--- src/rtl/store_buffer.sv ---
// rtl/store_buffer.sv - posted-write store buffer with in-order req/ack drain and youngest-match load snoop
module store_buffer #(
  parameter int DEPTH = 4,
  parameter int AW    = 32,
  parameter int DW    = 32
) (
  input  logic                         clk,
  input  logic                         reset,
  input  logic                         st_valid,
  input  logic [AW-1:0]                st_addr,
  input  logic [DW-1:0]                st_data,
  output logic                         st_ready,
  input  logic [AW-1:0]                ld_addr,
  output logic                         ld_hit,
  output logic [DW-1:0]                ld_data,
  output logic                         mem_req,
  output logic [AW-1:0]                mem_addr,
  output logic [DW-1:0]                mem_wdata,
  input  logic                         mem_ack,
  output logic                         empty,
  output logic [$clog2(DEPTH+1)-1:0]   count
);

  localparam int PW  = $clog2(DEPTH);
  localparam int CW  = $clog2(DEPTH+1);
  localparam int WAW = AW - 2;
  localparam logic [CW-1:0] FULL_CNT = CW'(DEPTH);

  typedef enum logic {
    IDLE = 1'b0,
    BUSY = 1'b1
  } state_t;

  state_t            state_q, state_d;
  logic [PW-1:0]     wr_ptr_q, wr_ptr_d;
  logic [PW-1:0]     rd_ptr_q, rd_ptr_d;
  logic [CW-1:0]     count_q, count_d;
  logic [DEPTH-1:0]  valid_q, valid_d;
  logic [WAW-1:0]    addr_q [DEPTH];
  logic [WAW-1:0]    addr_d [DEPTH];
  logic [DW-1:0]     data_q [DEPTH];
  logic [DW-1:0]     data_d [DEPTH];

  logic enq;
  logic deq;
  logic unused_addr_lsbs;

  // Byte offsets never take part in matching or draining.
  assign unused_addr_lsbs = ^{st_addr[1:0], ld_addr[1:0]};

  assign st_ready = (count_q < FULL_CNT);
  assign mem_req  = (state_q == BUSY);
  assign empty    = (count_q == '0) && (state_q == IDLE);
  assign count    = count_q;
  assign enq      = st_valid && st_ready;
  assign deq      = mem_req && mem_ack;

  assign mem_addr  = mem_req ? {addr_q[rd_ptr_q], 2'b00} : '0;
  assign mem_wdata = mem_req ? data_q[rd_ptr_q] : '0;

  always_comb begin
    wr_ptr_d = wr_ptr_q;
    rd_ptr_d = rd_ptr_q;
    valid_d  = valid_q;
    addr_d   = addr_q;
    data_d   = data_q;
    count_d  = count_q + CW'(enq) - CW'(deq);
    state_d  = state_q;

    if (enq) begin
      addr_d[wr_ptr_q]  = st_addr[AW-1:2];
      data_d[wr_ptr_q]  = st_data;
      valid_d[wr_ptr_q] = 1'b1;
      wr_ptr_d          = wr_ptr_q + 1'b1;
    end
    if (deq) begin
      valid_d[rd_ptr_q] = 1'b0;
      rd_ptr_d          = rd_ptr_q + 1'b1;
    end

    case (state_q)
      IDLE: if (count_q != '0) state_d = BUSY;
      BUSY: if (deq && (count_d == '0)) state_d = IDLE;
      default: state_d = IDLE;
    endcase
  end

  // Walk from oldest to youngest so the last match wins.
  always_comb begin
    logic [PW-1:0] idx;
    idx     = '0;
    ld_hit  = 1'b0;
    ld_data = '0;
    for (int i = 0; i < DEPTH; i++) begin
      idx = rd_ptr_q + PW'(i);
      if (valid_q[idx] && (addr_q[idx] == ld_addr[AW-1:2])) begin
        ld_hit  = 1'b1;
        ld_data = data_q[idx];
      end
    end
  end

  always_ff @(posedge clk or posedge reset) begin
    if (reset) begin
      state_q  <= IDLE;
      wr_ptr_q <= '0;
      rd_ptr_q <= '0;
      count_q  <= '0;
      valid_q  <= '0;
      for (int i = 0; i < DEPTH; i++) begin
        addr_q[i] <= '0;
        data_q[i] <= '0;
      end
    end else begin
      state_q  <= state_d;
      wr_ptr_q <= wr_ptr_d;
      rd_ptr_q <= rd_ptr_d;
      count_q  <= count_d;
      valid_q  <= valid_d;
      for (int i = 0; i < DEPTH; i++) begin
        addr_q[i] <= addr_d[i];
        data_q[i] <= data_d[i];
      end
    end
  end

endmodule

--- config.mk ---
export PLATFORM = asap7
export DESIGN_NAME = store_buffer
export DESIGN_NICKNAME = d
export VERILOG_FILES = /design/src/rtl/store_buffer.sv
export SDC_FILE = /design/constraint.sdc
export NUM_CORES = 1
export LEC_CHECK = 0
export BUFFER_PORTS_ARGS = -buffer_cell BUFx2_ASAP7_75t_R
export CORE_MARGIN = 1
export CORE_UTILIZATION = 62
export CORNER = BC
export DETAILED_ROUTE_END_ITERATION = 7
export GPL_ROUTABILITY_DRIVEN = 1
export PLACE_DENSITY_LB_ADDON = 0.12
export SYNTH_ARGS = -nofsm -noshare
export SYNTH_HDL_FRONTEND = slang
export SYNTH_SLANG_ARGS = --single-unit
--- constraint.sdc ---
# times in ps, capacitances in fF
create_clock -name clk -period 630 [get_ports clk]
set_input_delay 63 -clock clk [delete_from_list [all_inputs] [get_ports clk]]
set_output_delay 63 -clock clk [all_outputs]
set_load 0.5 [all_outputs]
## Yosys cells after proc, flatten, opt, wreduce, memory -nomap -nowiden

Cells that the tools add are included.

| storage, ports and cells | value |
|---|---|
| bits in registers | 260 |

| cells by class | value |
|---|---|
| multiplexer cells | 57 |
| order comparisons | 14 |
| add/sub/neg operators | 6 |
| bitwise logic cells | 9 |
| equality and inequality tests | 4 |
| reduce and logical (&&, ||, !) cells | 14 |

Operators with widths:

| kind | number |
|---|---|
| $mux 32 | 15 |
| $mux 30 | 9 |
| $bmux 32 s2 | 4 |
| $bmux 30 s2 | 4 |
| $bwmux 128 | 1 |
| $bwmux 120 | 1 |
| $eq 30x30->1 | 4 |
| $demux 32 s2 | 1 |
| $demux 30 s2 | 1 |
| $ge 3x3->1 const B | 5 |
| $lt 2x3->1 const B | 5 |
| $not 2->3 | 5 |
| $mux 1 | 12 |
| $logic_and 1x1->1 | 11 |
| $bmux 1 s2 | 4 |
| $mux 4 | 2 |
| $logic_not 3->1 | 2 |
| $add 2x1->2 const B | 2 |
| $add 2x2->2 const B | 2 |
| $and 4x4->4 | 1 |
| $demux 1 s2 | 2 |
| $ge 2x1->1 const B | 2 |
| $not 4->4 | 1 |
| $or 4x4->4 | 1 |
| other kinds (7) | 7 |

## Depth between registers and ports, before layout

Gate-level depths: netlist (run 1).

| depth | value |
|---|---|
| word-level depth | 10 |
| mapped depth | 15 |

## Worst setup path before layout (run 1)

No wires, ideal clock.

| timing path | value |
|---|---|
| path kind | register to output |
| from | reg rd_ptr_q[1] |
| to | out ld_data[1] |
| arrival time | 298.9 ps |
| slack | 268.1 ps |
| cell stages (with the launch flop) | 14 |
| path through | DFFASRHQNx1 -> BUFx6f -> BUFx6f -> BUFx6f -> NAND2x1 -> OA211x2 -> AO21x1 -> AO222x2 -> OR4x1 -> OR4x2 -> BUFx3 -> OR4x1 -> OAI21x1 -> AOI22x1 |

| on the way | value |
|---|---|
| word-level cells in the longest chain between the ends | 10 |
| elaborated cells between the ends (all ways) | 51 |

Ends and longest elaborated chain:

| item | RTL line | RTL |
|---|---|---|
| start, declared | 36 | `logic [PW-1:0] rd_ptr_q, rd_ptr_d;` |
| start signal, assigned | 117 | `rd_ptr_q <= rd_ptr_d;` |
| $add 2x1->2 or $not 2->3 (tied branches) | 95, 96, 98 |  |
| $not 2->3 (not written as such) or $bmux 30 s2 (tied branches) | 96, 98 |  |
| $bmux 30 s2 or $mux 30 (tied branches) | 96 | `if (valid_q[idx] && (addr_q[idx] == ld_addr[AW-1:2])) begin` |
| $mux 30 (not written as such) | 96 |  |
| $mux 30 (not written as such) or $eq 30x30->1 (tied branches) | 96 |  |
| $eq 30x30->1 or $logic_and 1x1->1 (tied branches) | 96 |  |
| $logic_and 1x1->1 or $mux 32 (tied branches) | 96 |  |
| $mux 32 (2 in a row) | 96 |  |
| $mux 32 (*) | 96 |  |
| end, declared | 15 | `output logic [DW-1:0] ld_data,` |

Every way passes the cells marked *; elsewhere a longest branch is shown, timed or not. The select of a mux whose other input is x is not followed.

## Final worst setup path (run 1)

| timing path | value |
|---|---|
| from | reg rd_ptr_q[1] |
| to | out ld_data[24] |

The elaborated chain is that of the path after synthesis.

==> results of run 1 <==
[per-stage QoR]
stage | hold WS (ps) | utilization, %
after floorplan | 39.0 | -
after global placement | 41.1 | 65.8
after detailed placement | 41.9 | 65.8
after CTS | 8.88 | 67.2
after global routing | 8.48 | 67.2
final | 9.92 | 67.2
[cells by family (layout without fill, tap and decap cells)]
group           count (synthesis)  count (layout)
other cells                     2             262
xor+xnor                       80              80
compound gates               1024            1024
simple gates                  975             975
flops                         260             260
buf+inv                       382             395
[critical path, delay by kind of cell, from the launching register on]
family	cells	cell delay (ps)
AND/OR/NAND/NOR	4	119
buffers and inverters	3	112
AO/OA/AOI/OAI	5	108
flip-flops	1	64
[per-layer routing]
layer	vias up	share of wire [%]	global-route usage, %
M4	285	13	3.61
M6	0	0	0
M3	2036	51	34.6
M7	-	0	0.00871
M1	9700	-	-
M2	14800	31	35.3
M5	0	4.6	4.96
[power breakdown]
group / switching (mW) / leakage, nW / internal, mW
logic: 2.12 / 171 / 2.17
clock network: 0.230 / 6.46 / 0.282
registers: 0.310 / 32.2 / 1.08
[synth_stat cells (all sizes together), types with 31 or more instances]
library cell	count
OR4	48
AND2	251
OR3	31
NOR2	191
DFFASRHQN	260
INV	128
AO21	303
OA211	135
OA21	319
XNOR2	65
OAI21	48
NAND2	349
AND5	36
AOI22	47
AOI21	86
BUF	254
[final timing paths]
kind                                to  slack (ps)         from  depth (start not counted)
min in group clk           addr_q[100]          12  st_addr[12]                          3
max in group asynchronous   addr_q[61]         465        reset                          3
max reg2reg                 addr_q[44]         267  wr_ptr_q[1]                          5
max                        ld_data[24]           1  rd_ptr_q[1]                         12
min reg2reg                addr_q[100]          42  addr_q[100]                          1
min                         data_q[83]          10        reset                          2
[final cells by class]
cell class                      count  share of cell area [%]
Clock buffer                       25                    1.77
Clock inverter                      3                   0.216
Inverter                          128                    1.60
Multi-Input combinational cell   2079                    59.1
Sequential cell                   260                    27.5
Tap cell                          170                    1.38
Tie cell                          262                    3.20
Timing Repair Buffer              239                    5.24
[cell usage in the layout (no fill, tap or decap), types with 14 or more instances in the layout]
master / instances
NOR2x1: 190
AO22x1: 18
AO21x1: 301
OA211x2: 135
INVx1: 125
OAI21x1: 48
AND3x1: 23
AO32x1: 18
BUFx16f: 14
XOR2x2: 15
DFFASRHQNx1: 260
AND5x1: 36
OR4x1: 47
OA21x2: 319
TIEHIx1: 260
BUFx2: 198
BUFx3: 31
NAND2x1: 347
AOI21x1: 86
OR2x2: 21
OR3x1: 29
AND2x2: 251
XNOR2x2: 65
AOI22x1: 47
[state kept, by name, summed over array words and instances, names as in the netlist]
| signal | flops |
|---|---|
| data_q | 128 |
| rd_ptr_q | 2 |
| valid_q | 4 |
| mem_req | 1 |
| count | 3 |
| wr_ptr_q | 2 |
| addr_q | 120 |
==> results_dict.tcl, run 1 <==
set metrics [dict create \
    finalPower_mw 6.20 \
    critical_path_class "reg -> out" \
    violations "slew limit" \
    coreArea_um2 533 \
    cts_setup_buffers 0 \
    wirelength_m2_um 2700 \
    post_cts_resized 0 \
    pin_count 203 \
    start_util_pct 62.9 \
    synth-simple-area-share_pct 26.3 \
    synthAdderAreaFrac_pct 0 \
    synthArstFlopShare_pct 100 \
    crit_arrival_ps 566 \
    cts_root_buf "BUFx8" \
    cts_made_buffers 16 \
    portBuffers 196 \
    clk_pin_slew_ps 14 \
    grt_pass1_wl_um 13200 \
    synth.distinct_cells 45 \
    slew_headroom_pct -8.40 \
    grt_util_all_layers_pct 16.1 \
    worstHoldPathType "in -> async" \
    clk_path_buf_depth 3 \
    dp_hpwl_um 5950 \
    die-area_um2 638 \
    overflow 0 \
    synthTopCellsByArea "DFFASRHQNx1, OA21x2, NAND2x1" \
    ir_worst_vdd_uv 6260 \
    synth_area_um2 335 \
    first_global_vias 23900 \
    worst_ep_required_time_ps 567 \
    cts_sinks 260 \
    dp_cells 3138 \
    clkLatencyLatePin_ps 67 \
    wl_m4_um 1150 \
    vias_per_cell 8.47 \
    avgSynthCellArea_um2 0.123 \
    fillers 2920 \
    fmax_mhz 1590 \
    rows 85 \
    min_period_ps 629 \
    maxSlewViolCount 42 \
    drt_pass1_iterations 4 \
    synth_top_cell_area_share_pct 29.4 \
    cp-start-kind "flip-flop" \
    p_leak_nw 209 \
    register_area_um2 98.6 \
    antenna_cells 0 \
    synth_xor_area_share_pct 3.83 \
    vias 26800 \
    hold_viol 0 \
    yosysTopAreaCell "DFFASRHQNx1" \
    syn_to_final_growth_pct 6.81 \
    finalSetupTns_ps 0 \
    fin_crit_sh_pct 99.8 \
    synth.yosys.seq_area_share_pct 29.4 \
    ant_nets 0 \
    cts_max_level 1 \
    cp_slowest_cell "DFFASRHQNx1" \
    totalWireLength_um 8730 \
    cp_max_fo 92 \
    dp_slack_ps 127 \
    ys_warn_count 1 \
    rsz0062_at_grt "no" \
    setup_slack_ps 1.16 \
    maxCapViolations 0 \
    drt_iter0_drc 610 \
    fin_area_um2 358 \
    final_nets 3086 \
    dr_wl_m3_um 4470 \
    ys_seq_elements 260 \
    slowest_delay_ps 64 \
    route.detailed.drc 0 \
    clock_skew_ps 6.44 \
    synth_comb_area_leader "compound AO/OA/AOI/OAI gates" \
    worst_pin_slew_ps 347 \
    drive_gt1_share_pct 36.8 \
    multi_input_area_um2 211 \
    synth_top_flop_cell "DFFASRHQNx1" \
    syn_inst 2723 \
    grt_max_degree 132 \
    status "finished with violations" \
    p_per_area_nw_per_um2 17300 \
    setup_viol 0 \
    wl_per_cell_um 2.76 \
    cts_tree "built" \
    crit_chain "BUFx6f > AND2x2 > AO21x1 > AO22x1 > AO221x1 > OR4x1 > OR4x1 > NOR3x2 > BUFx3 > AO21x1 > AOI22x1 > BUFx2" \
    synth_compound_area_share_pct 32.9 \
    ctsHoldBuffers 0 \
    finalNonFillerCells 3166 \
    placedInstanceArea_um2 351 \
    dieHeight_um 25.2 \
    end_kind "output port" \
    gp_congestion 0.671 \
    die_x_um 25.2 \
]
(Power assumes the default switching activity.)
==> run 2, diff against run 1 <==
CAP_MARGIN = 20   (was unset)
RECOVER_POWER = 50   (was unset)
==> run 2 against run 1 <==
Compared with the run above:
- sequential cell count did not move
- highest routed layer unchanged
- register-to-register slack got worse by 140 ps
- largest power group unchanged
- the run ends with capacitance limit, slew limit unresolved
- maximum frequency barely moved
- critical endpoint unchanged
- first-iteration DRC count rose by 14%
- largest cell class unchanged
==> results_dict.tcl, run 2 (synthesis results as in run 1) <==
set metrics [dict create \
    status "finished with violations" \
    violations "capacitance limit, slew limit" \
    die-area_um2 638 \
    pin_count 203 \
    cts_made_buffers 16 \
    grt_max_degree 132 \
    final_nets 3086 \
    p_leak_nw 208 \
    coreArea_um2 533 \
    drt_iter0_drc 695 \
    hold_viol 0 \
    finalSetupTns_ps 0 \
    dp_slack_ps 127 \
    rr_endpoint "data_q[19]" \
    fillers 2932 \
    ff2ff_setup_slack_ps 123 \
    wl_per_cell_um 2.76 \
    cp-endpoint "ld_data[24]" \
    wirelength_m2_um 2710 \
    r2r-start "wr_ptr_q[1]" \
    p_per_area_nw_per_um2 17500 \
    ant_nets 0 \
    start_util_pct 62.9 \
    slowest_delay_ps 64 \
    regMostFlops "data_q" \
    worst_pin_slew_ps 712 \
    clk_path_buf_depth 3 \
    wl_m4_um 1140 \
    portBuffers 196 \
    final_common_cell "NAND2x1" \
    cts_sinks 260 \
    cp-start-kind "flip-flop" \
    cp_slowest_cell "DFFASRHQNx1" \
    min_period_ps 629 \
    route.detailed.drc 0 \
    clkLatencyLatePin_ps 67 \
    ir_worst_vdd_uv 6290 \
    p_int_mw 3.58 \
    routed.top_layer "M5" \
    critical_path_class "reg -> out" \
    rows 85 \
    post_cts_resized 0 \
    largest_register_ff_count 128 \
    gp_congestion 0.671 \
    dp_hpwl_um 5950 \
    p_sw_mw 2.66 \
    fin_crit_sh_pct 99.8 \
    syn_to_final_growth_pct 6.67 \
    worstHoldPathType "in -> reg" \
    cts_max_level 1 \
    vias_per_cell 8.47 \
    cts_setup_buffers 0 \
    fmax_mhz 1590 \
    ctsHoldBuffers 0 \
    worst_ep_required_time_ps 567 \
    overflow 0 \
    largestRegisters "data_q: 128 flops, addr_q: 120 flops, valid_q: 4 flops" \
    antenna_cells 0 \
    cts_root_buf "BUFx8" \
    cp_max_fo 92 \
    pwr-share-clk_pct 8.2 \
    rsz0062_at_grt "no" \
    dieHeight_um 25.2 \
    maxSlewViolCount 356 \
    reg2reg_depth 3 \
    grt_util_all_layers_pct 16.1 \
    register_area_um2 98.6 \
    finalNonFillerCells 3166 \
    crit_start "rd_ptr_q[1]" \
    die_x_um 25.2 \
    clock_skew_ps 5.39 \
    sw_frac_of_total_pct 42.6 \
    drive_gt1_share_pct 36.6 \
    setup_viol 0 \
    grt_pass1_wl_um 13200 \
    drt_pass1_iterations 4 \
    setup_slack_ps 1.38 \
    crit_arrival_ps 566 \
    clk_pin_slew_ps 17 \
    crit_chain "BUFx6f > AND2x2 > AO21x1 > AO22x1 > AO221x1 > OR4x1 > OR4x1 > NOR3x2 > BUFx3 > AO21x1 > AOI22x1 > BUFx2" \
    cts_tree "built" \
    totalWireLength_um 8720 \
    finalPower_mw 6.24 \
    first_global_vias 23900 \
    mostFrequentLayoutCells "NAND2x1, OA21x2, AO21x1" \
    slew_headroom_pct -122 \
    end_kind "output port" \
    p_seq_share_pct 22.3 \
    timing.hold.ws_ps 11.0 \
    dp_cells 3138 \
    maxCapViolations 3 \
    dr_wl_m3_um 4470 \
    multi_input_area_um2 211 \
    vias 26800 \
    pwr-share-comb_pct 69.4 \
]
[run 2: cell count changes in the layout (fill, tap and decap cells not counted)]
cell	delta
NAND2x2	-2
BUFx6f	-3
NAND2x1	+2
BUFx3	-3
BUFx2	+6
OR3x4	-2
INVx1	+1
OR3x1	+2
INVx3	-1
[run 2: critical path, delay by kind of cell (launching register included)]
family | cells | cell delay, ps
flops | 1 | 64
buf+inv | 3 | 108
compound gates | 5 | 107
simple gates | 4 | 118
[run 2: per-stage QoR]
| stage | instance area, um2 | util, % |
|---|---|---|
| floorplan | 346 | - |
| global route | 357 | 67.1 |
| detailed placement | 351 | 65.8 |
| global placement | 351 | 65.8 |
| finish | 357 | 67.1 |
| CTS | 358 | 67.2 |
[run 2: how the worst min path moves through the flow]
stage / startpoint / end / slack [ps] / cells after the start
floorplan: addr_q[100] / addr_q[100] / 39 / 1
global placement: addr_q[100] / addr_q[100] / 41 / 1
detailed placement: addr_q[100] / addr_q[100] / 42 / 1
CTS: st_addr[12] / addr_q[100] / 9 / 3
global route: st_data[24] / data_q[120] / 8 / 2
finish: st_data[25] / data_q[25] / 11 / 2
[run 2: per-layer routing]
layer / up-vias / GRT usage [%]
M1: 9700 / -
M2: 14700 / 35.3
M3: 2074 / 34.6
M4: 306 / 3.61
M5: 0 / 4.96
M6: 0 / 0
M7: - / 0.00871
[run 2: power groups by stage]
stage	sequential, mW	combinational, mW	clock [mW]
floorplan	1.37	3.71	0
global placement	1.40	4.16	0
detailed placement	1.40	4.20	0
CTS	1.39	4.21	0.514
global route	1.41	4.45	0.533
finish	1.39	4.33	0.513
[run 2: final cells by class]
type,count,area share [%]
Timing Repair Buffer,239,5.17
Sequential cell,260,27.6
Multi-Input combinational cell,2079,59.1
Clock buffer,25,1.77
Tap cell,170,1.39
Inverter,128,1.59
Clock inverter,3,0.216
Tie cell,262,3.21
